--- src/rtl/spi_tgt_pkg.sv ---
// Shared definitions for the SPI target bridge.
//   CMD_WRITE / CMD_READ : recognised command bytes
//   state_t              : frame-level FSM states
//   cmd_known()          : true for a command byte that opens a register access
package spi_tgt_pkg;

  localparam logic [7:0] CMD_WRITE = 8'h02;
  localparam logic [7:0] CMD_READ  = 8'h03;

  typedef enum logic [2:0] {
    ST_IDLE,
    ST_CMD,
    ST_ADDR,
    ST_DUMMY,
    ST_WDATA,
    ST_RDATA,
    ST_IGNORE
  } state_t;

  function automatic logic cmd_known(input logic [7:0] c);
    return (c == CMD_WRITE) || (c == CMD_READ);
  endfunction

endpackage

--- src/rtl/spi_tgt_sync.sv ---
// Brings the SPI pad inputs into the HCLK domain and finds SCLK/SSn edges.
//   HCLK, HRESETn : system clock, async active-low reset
//   sclk_i/ssn_i/mosi_i : raw SPI pad inputs
//   sclk_rise/sclk_fall : registered edge pulses (one cycle after detection)
//   ssn_s, mosi_s       : synchronized select / data
//   ssn_fall            : select assertion, only after the chain holds real samples
module spi_tgt_sync #(
  parameter int SYNC_STAGES = 2
) (
  input  logic HCLK,
  input  logic HRESETn,
  input  logic sclk_i,
  input  logic ssn_i,
  input  logic mosi_i,
  output logic sclk_rise,
  output logic sclk_fall,
  output logic ssn_s,
  output logic ssn_fall,
  output logic mosi_s
);

  logic [SYNC_STAGES-1:0] sclk_ff, ssn_ff, mosi_ff, prime;
  logic sclk_s, sclk_q, ssn_q;

  assign sclk_s = sclk_ff[SYNC_STAGES-1];
  assign ssn_s  = ssn_ff[SYNC_STAGES-1];
  assign mosi_s = mosi_ff[SYNC_STAGES-1];

  // ssn_q stays 0 until the chain has flushed its reset contents, so a
  // select that was already low when reset released is not taken as a fall:
  // a frame only starts on a genuine high-to-low transition.
  assign ssn_fall = ssn_q & ~ssn_s;

  always_ff @(posedge HCLK or negedge HRESETn) begin
    if (!HRESETn) begin
      sclk_ff   <= '0;
      ssn_ff    <= '1;
      mosi_ff   <= '0;
      prime     <= '0;
      sclk_q    <= 1'b0;
      ssn_q     <= 1'b0;
      sclk_rise <= 1'b0;
      sclk_fall <= 1'b0;
    end else begin
      sclk_ff   <= {sclk_ff[SYNC_STAGES-2:0], sclk_i};
      ssn_ff    <= {ssn_ff[SYNC_STAGES-2:0], ssn_i};
      mosi_ff   <= {mosi_ff[SYNC_STAGES-2:0], mosi_i};
      prime     <= {prime[SYNC_STAGES-2:0], 1'b1};
      sclk_q    <= sclk_s;
      ssn_q     <= prime[SYNC_STAGES-1] & ssn_s;
      sclk_rise <= sclk_s & ~sclk_q;
      sclk_fall <= ~sclk_s & sclk_q;
    end
  end

endmodule

--- src/rtl/spi_target_bridge.sv ---
// SPI mode-0 target giving an external master byte access to a register space.
// Frame: cmd, addr, [dummy if read], data... until SSn rises; address auto-increments.
//   HCLK, HRESETn          : system clock, async active-low reset
//   sclk_i, ssn_i, mosi_i  : SPI inputs (oversampled, SCLK <= HCLK/8)
//   miso_o, miso_oeb       : SPI data out and active-low pad enable
//   addr_o, wr_en_o, wr_data_o, rd_en_o, rd_data_i : register port
//   busy_o                 : frame in progress (select low)
//   cmd_err_o              : pulse on an unrecognised command byte
module spi_target_bridge
  import spi_tgt_pkg::*;
#(
  parameter int ADDR_W      = 8,
  parameter int SYNC_STAGES = 2
) (
  input  logic              HCLK,
  input  logic              HRESETn,
  input  logic              sclk_i,
  input  logic              ssn_i,
  input  logic              mosi_i,
  output logic              miso_o,
  output logic              miso_oeb,
  output logic [ADDR_W-1:0] addr_o,
  output logic              wr_en_o,
  output logic [7:0]        wr_data_o,
  output logic              rd_en_o,
  input  logic [7:0]        rd_data_i,
  output logic              busy_o,
  output logic              cmd_err_o
);

  logic sclk_rise, sclk_fall, ssn_s, ssn_fall, mosi_s;

  spi_tgt_sync #(.SYNC_STAGES(SYNC_STAGES)) u_sync (
    .HCLK      (HCLK),
    .HRESETn   (HRESETn),
    .sclk_i    (sclk_i),
    .ssn_i     (ssn_i),
    .mosi_i    (mosi_i),
    .sclk_rise (sclk_rise),
    .sclk_fall (sclk_fall),
    .ssn_s     (ssn_s),
    .ssn_fall  (ssn_fall),
    .mosi_s    (mosi_s)
  );

  state_t      state, state_n;
  logic [2:0]  bit_cnt;
  logic [6:0]  rx_sr;
  logic [7:0]  rx_byte, shift_out;
  logic        is_rd, rd_cap;
  logic        sel, rise_v, fall_v, byte_done;

  // Edges outside a selected frame are ignored; deselect outranks byte_done.
  assign sel       = ~ssn_s;
  assign rise_v    = sclk_rise & sel;
  assign fall_v    = sclk_fall & sel;
  assign byte_done = rise_v & (bit_cnt == 3'd7);
  assign rx_byte   = {rx_sr, mosi_s};

  assign busy_o   = sel;
  assign miso_oeb = ~(sel && (state == ST_DUMMY || state == ST_RDATA));

  always_ff @(posedge HCLK or negedge HRESETn) begin
    if (!HRESETn) state <= ST_IDLE;
    else          state <= state_n;
  end

  always_comb begin
    state_n = state;
    if (ssn_s) begin
      state_n = ST_IDLE;
    end else begin
      case (state)
        ST_IDLE:  if (ssn_fall)  state_n = ST_CMD;
        ST_CMD:   if (byte_done) state_n = cmd_known(rx_byte) ? ST_ADDR : ST_IGNORE;
        ST_ADDR:  if (byte_done) state_n = is_rd ? ST_DUMMY : ST_WDATA;
        ST_DUMMY: if (byte_done) state_n = ST_RDATA;
        default:  state_n = state;
      endcase
    end
  end

  always_ff @(posedge HCLK or negedge HRESETn) begin
    if (!HRESETn) begin
      miso_o    <= 1'b0;
      addr_o    <= '0;
      wr_en_o   <= 1'b0;
      wr_data_o <= 8'h00;
      rd_en_o   <= 1'b0;
      cmd_err_o <= 1'b0;
      bit_cnt   <= 3'd0;
      rx_sr     <= 7'd0;
      shift_out <= 8'h00;
      is_rd     <= 1'b0;
      rd_cap    <= 1'b0;
    end else begin
      wr_en_o   <= 1'b0;
      rd_en_o   <= 1'b0;
      cmd_err_o <= 1'b0;
      rd_cap    <= rd_en_o;
      // Write address advances the cycle after the strobe it belonged to.
      if (wr_en_o) addr_o <= addr_o + ADDR_W'(1);
      if (ssn_s) begin
        bit_cnt <= 3'd0;
        miso_o  <= 1'b0;
      end else begin
        if (rise_v) begin
          rx_sr   <= rx_byte[6:0];
          bit_cnt <= bit_cnt + 3'd1;
        end
        case (state)
          ST_CMD: if (byte_done) begin
            is_rd     <= (rx_byte == CMD_READ);
            cmd_err_o <= ~cmd_known(rx_byte);
          end
          // The read strobe for the first location appears together with the
          // new address, on the first DUMMY cycle.
          ST_ADDR: if (byte_done) begin
            addr_o  <= rx_byte[ADDR_W-1:0];
            rd_en_o <= is_rd;
          end
          ST_DUMMY: miso_o <= 1'b0;
          ST_WDATA: if (byte_done) begin
            wr_data_o <= rx_byte;
            wr_en_o   <= 1'b1;
          end
          ST_RDATA: begin
            if (fall_v) begin
              miso_o    <= shift_out[7];
              shift_out <= {shift_out[6:0], 1'b0};
            end
            if (byte_done) begin
              addr_o  <= addr_o + ADDR_W'(1);
              rd_en_o <= 1'b1;
            end
          end
          default: ;
        endcase
      end
      // Read data lands well before the next SCLK fall; placed last so a
      // load always wins over a shift.
      if (rd_cap) shift_out <= rd_data_i;
    end
  end

endmodule

--- config.mk ---
export PLATFORM = ihp-sg13g2
export DESIGN_NAME = spi_target_bridge
export DESIGN_NICKNAME = d
export VERILOG_FILES = /design/src/rtl/spi_tgt_pkg.sv /design/src/rtl/spi_tgt_sync.sv /design/src/rtl/spi_target_bridge.sv
export SDC_FILE = /design/constraint.sdc
export NUM_CORES = 1
export LEC_CHECK = 0
export BUFFER_PORTS_ARGS = -buffer_cell sg13g2_buf_2
export CELL_PAD_IN_SITES_DETAIL_PLACEMENT = 0
export CELL_PAD_IN_SITES_GLOBAL_PLACEMENT = 1
export CORE_MARGIN = 18
export CORE_UTILIZATION = 40
export CTS_CLUSTER_SIZE = 7
export DETAILED_ROUTE_END_ITERATION = 16
export PLACE_DENSITY_LB_ADDON = 0.1
export SKIP_CTS_REPAIR_TIMING = 1
export SLEW_MARGIN = 20
export SYNTH_ARGS = -nofsm -noshare
export SYNTH_HDL_FRONTEND = slang
export SYNTH_SLANG_ARGS = --single-unit
--- constraint.sdc ---
create_clock -name HCLK -period 2.5 [get_ports HCLK]
set_clock_uncertainty 0.05 [all_clocks]
set_input_delay 0 -clock HCLK [delete_from_list [all_inputs] [get_ports HCLK]]
set_output_delay 0 -clock HCLK [all_outputs]
set_load 0.01 [all_outputs]
==> flow_summary.ini, run 1 <==
[synthesis]
synthTopCellsByArea = dfrbpq_1, mux2_1, o21ai_1, xnor2_1, nand2_1
ys.warnings.count = 1
yosysTopAreaCellShare = 0.587
syn_area_um2 = 4590
synth_area_per_cell_um2 = 21.3
synthTopCellsByCount = dfrbpq_1, mux2_1, nand2_1
synth_largest_area_cell = dfrbpq_1
ys.flop_type = dfrbpq_1
synth_nets = 229
seq_area_frac_synth = 0.587
synth_most_common_cell = dfrbpq_1
synth_cell_types = 32
synthCells = 216
ys_ff_latch = 55

[die]
die_x_um = 143
io_pins = 35
core_um2 = 11300
rows = 28
dieArea_um2 = 20500
die_h_um = 143
tap_cells = 0
initial_core_util = 0.407

[cts]
insertion_delay_ns = 0.24
htree_levels = 3
clock_sinks = 55
ctsLongestPathBuffers = 2
cts_tree = done
cts-root-buf = buf_4
path_clk_slew_ns = 0.05
cts_buffers = 9

[timing]
max_freq_mhz = 655
setup-violations-final = 0
maxSlewViolCount = 0
tns_ns = 0
hold_viol_final = 0
tightest_slew_ns = 0.377
max_slew_margin = 0.850
min_period_ns = 1.53
finalCritPeriodShare = 0.610
fanout_violations = 0
rsz0062_at_grt = no

[routing]
drtIter0Drc = 92
num_vias = 1718
detail-route-antenna-nets = 0
totalWireLength_um = 7110
remaining_drc_errors = 0
vias_per_cell = 6.22
routedWlPerCell_um = 25.8
drt_pre_antenna_iters = 4

[worst_setup_path]
required_ns = 2.57
cp_cell_sequence = nand2_2 -> or2_1 -> nor4_2 -> buf_1 -> mux2_1
crit_fanout = 8
critPathLaunchType = register
r2r_setup_slack_ns = 0.97
worstPathArrival_ns = 1.59
worstSetupPathType = reg -> reg
slowest_delay_ns = 0.32
crit_slowest_cell = nor4_2
end_kind = register

[pwr]
finalPower_mw = 1.68
p_leak_nw = 406
cellPowerDensity_nw_per_um2 = 325
peakVddDrop_uv = 3820

[min_path]
hold_class = reg -> reg

[cells_and_area]
drive_above_1_share = 0.178
fin_nets = 290
area_delta_synth_final_pct = 12.4
n_antenna_cell = 0
fin_util = 0.458

[run]
max-cap-violations = 0

[global_routing]
gr-total-overflow = 0
grtUsageTotal = 0.0508
grt_start_max_net_pins = 9
grt_pass1_vias = 1821
grt_antenna_before_repair = 0
grt_pass1_wl_um = 11400

[placement]
place_congestion = 0.494
io_buffer_count = 34
place_hpwl_um = 5230

[status]
outcome = completed
==> path summary, 6_finish.rpt <==
kind,startpoint,to,cells past startpoint
min in group asynchronous,HRESETn,u_sync.sclk_ff[1],2
max in group asynchronous,HRESETn,wr_data_o[7],5
max reg2reg,u_sync.ssn_ff[1],wr_data_o[4],5
max,u_sync.ssn_ff[1],wr_data_o[4],5
min reg2reg,u_sync.prime[0],u_sync.prime[1],0
min,u_sync.prime[0],u_sync.prime[1],0
==> cells in the final DEF (no fill, tap or decap) <==
cell type | synthesis | routed
a21oi_1 | 5 | 5
a221oi_1 | 2 | 2
a22oi_1 | 6 | 6
and2_1 | 8 | 8
and3_1 | 3 | 3
and4_1 | 1 | 1
buf_1 | 4 | 15
buf_2 | 2 | 34
buf_4 | 1 | 9
dfrbpq_1 | 55 | 55
dlygate4sd3_1 | 0 | 12
inv_1 | 6 | 7
inv_4 | 1 | 1
mux2_1 | 29 | 29
nand2_1 | 17 | 17
nand2_2 | 1 | 1
nand2b_1 | 2 | 2
nand3_1 | 9 | 9
nand3b_1 | 1 | 1
nand4_1 | 6 | 6
nor2_1 | 9 | 9
nor2_2 | 1 | 1
nor2b_1 | 5 | 5
nor3_1 | 3 | 3
nor3_2 | 2 | 2
nor4_2 | 1 | 1
o21ai_1 | 15 | 15
or2_1 | 1 | 1
tiehi | 1 | 1
xnor2_1 | 9 | 9
xor2_1 | 6 | 6
==> critical path: cells and delay by family, from the launching register on <==
kind	cells	cell delay, ns
simple gates	3	0.66
flops	1	0.28
buf+inv	1	0.23
mux	1	0.19
==> layer usage <==
metal	up-vias	global-route usage	wire, µm
Metal5	-	0	2
Metal4	2	0	108
Metal3	21	0.0816	3340
Metal2	780	0.126	3660
Metal1	915	-	-
==> registers in the layout (all words and copies together), names as in the netlist, 3 cells and up <==
| register | cells |
|---|---|
| rx_sr | 7 |
| addr_o | 8 |
| shift_out | 8 |
| bit_cnt | 3 |
| wr_data_o | 8 |
| state | 3 |
==> where the power goes <==
| part | internal, mW | switching, mW |
|---|---|---|
| clock | 0.134 | 0.181 |
| sequential | 1.25 | 0.0414 |
| combinational | 0.0447 | 0.0292 |
==> per-stage QoR <==
step	hold slack, ns	setup WS [ns]	instance area, µm²	instances
final	0.147	0.974	5160	276
after global routing	0.152	0.849	5160	276
after CTS	-0.216	0.933	4970	264
after detailed placement	0.0412	0.948	4830	254
after global placement	0.0407	0.941	4830	254
after floorplan	-0.0178	1.35	4590	216
==> logic make-up after synthesis <==
family,after synthesis,synth area share
other,1,0.00158
buffers and inverters,18,0.0482
DFF,55,0.587
AOI/OAI and AO/OA,28,0.0600
muxes,29,0.115
and+or+nand+nor,70,0.141
xor gates and xnor gates,15,0.0474
==> final cells by class <==
cell class	instances	area, µm²
fillers	667	6110
inverters	7	43.5
tie cells	1	7.26
multi-input cells	142	1670
flip-flops and latches	55	2690
repair buffers	61	613
clock buffers	9	131
clock inverters	1	5.44
(Power assumes the default switching activity.)
==> inputs of run 2 (changes only) <==
==> constraint.sdc (replaced) <==
create_clock -name HCLK -period 1.4 [get_ports HCLK]
set_clock_uncertainty 0.05 [all_clocks]
set_input_delay 0 -clock HCLK [delete_from_list [all_inputs] [get_ports HCLK]]
set_output_delay 0 -clock HCLK [all_outputs]
set_load 0.01 [all_outputs]
==> run 2 against run 1 <==
Against the previous run:
- sequential power rose by 78%
- via count is 0.35% lower
- first-iteration DRC count decreased by 15%
- critical path depth unchanged
- clock power grew 81%
- sequential cell count unchanged
- critical path type unchanged
==> flow_summary.ini, run 2 (synthesis gave the netlist of run 1 again) <==
[worst_setup_path]
end_kind = register
critPathLaunchType = register
r2r-start = u_sync.sclk_rise
r2r_cells = 5
reg2reg_to = wr_data_o[4]
crit_slowest_cell = dfrbpq_1
required_ns = 1.47
crit_fanout = 6
worstPathArrival_ns = 1.33
r2r_setup_slack_ns = 0.14
slowest_delay_ns = 0.25
worstSetupPathType = reg -> reg
cp_cell_sequence = nand2_2 -> or2_1 -> nor4_2 -> buf_1 -> mux2_1

[timing]
holdWs_ns = 0.147
tns_ns = 0
rsz0062_at_grt = no
max_slew_margin = 0.903
finalCritPeriodShare = 0.898
tightest_slew_ns = 0.242
setup-violations-final = 0
min_period_ns = 1.26
fanout_violations = 0
hold_viol_final = 0
max_freq_mhz = 795
worst_slack_ns = 0.143
maxSlewViolCount = 0

[placement]
dpl.cell_count = 262
dp_slack_ns = 0.128
io_buffer_count = 34
place_congestion = 0.483
post_dp_cell_area_um2 = 4900
place_hpwl_um = 5350

[routing]
dr_wl_metal3_um = 3490
metal2_length_um = 3800
detail-route-antenna-nets = 0
drtIter0Drc = 78
drt_pre_antenna_iters = 2
totalWireLength_um = 7330
num_vias = 1712
remaining_drc_errors = 0
routedWlPerCell_um = 25.8
route.metal4.wl_um = 39
vias_per_cell = 6.03

[cells_and_area]
n_antenna_cell = 0
stdcell_count = 284
fin_nets = 298
drive_above_1_share = 0.180
mostFrequentLayoutCell = dfrbpq_1
final_cell_mix = dfrbpq_1, buf_2, mux2_1, buf_1, nand2_1
top_regs = addr_o (8), shift_out (8), wr_data_o (8)
fin_util = 0.464
area_delta_synth_final_pct = 13.9
fin_area_um2 = 5230

[run]
max-cap-violations = 0

[global_routing]
grt_pass1_wl_um = 11600
grt_start_max_net_pins = 9
grtUsageTotal = 0.0517
grt_antenna_before_repair = 0
grt_pass1_vias = 1837
gr-total-overflow = 0

[pwr]
p_int_mw = 2.55
power_switching_mw = 0.461
finalPower_mw = 3.01
p_leak_nw = 406
switching_share = 0.153
cellPowerDensity_nw_per_um2 = 576
clockPowerShare = 0.190
peakVddDrop_uv = 4030
comb_power_share = 0.046
seqPwrFrac = 0.764

[cts]
ctsLongestPathBuffers = 2
path_clk_slew_ns = 0.05
insertion_delay_ns = 0.24
cts-root-buf = buf_4
cts_buffers = 9
htree_levels = 3
clock_sinks = 55
cts_tree = done

[min_path]
hold_class = reg -> reg
whs_path_depth = 0
min_from = u_sync.prime[0]
min_to = u_sync.prime[1]

[die]
core_um2 = 11300
die_x_um = 143
tap_cells = 0
dieArea_um2 = 20500
io_pins = 35
rows = 28
die_h_um = 143
initial_core_util = 0.407

[status]
outcome = completed
[run 2: cell type report]
cell class,instances,area (µm²)
inverters,7,43.5
fillers,651,6050
repair buffers,69,680
flip-flops and latches,55,2690
clock buffers,9,131
multi-input cells,142,1670
tie cells,1,7.26
clock inverters,1,5.44
[run 2: worst max path at each step]
stage,from,to,slack (ns)
2_1_floorplan,state[0],shift_out[1],0.25
3_3_place_gp,bit_cnt[0],wr_data_o[5],0.14
3_5_place_dp,bit_cnt[0],wr_data_o[5],0.13
4_1_cts,bit_cnt[2],wr_data_o[4],0.11
5_1_grt,bit_cnt[0],wr_data_o[4],0.02
6_report,u_sync.sclk_rise,wr_data_o[4],0.14
[run 2: per-layer routing]
layer,part of all wire,vias up,global-route usage
Metal1,-,930,-
Metal2,0.52,766,0.124
Metal3,0.48,16,0.0871
Metal4,0.0053,0,0
Metal5,0,-,0
[run 2: critical path, delay by kind of cell, from the launching register on]
kind,cells,cell delay [ns]
flops,1,0.25
simple gates,3,0.47
mux,1,0.19
buf+inv,1,0.18
[run 2: power by group through the flow]
stage | Sequential [mW] | Combinational, mW | Clock [mW]
floorplan | 2.31 | 0.0765 | 0
global placement | 2.34 | 0.118 | 0
detailed placement | 2.34 | 0.118 | 0
CTS | 2.31 | 0.119 | 0.589
global route | 2.32 | 0.156 | 0.653
finish | 2.30 | 0.137 | 0.572
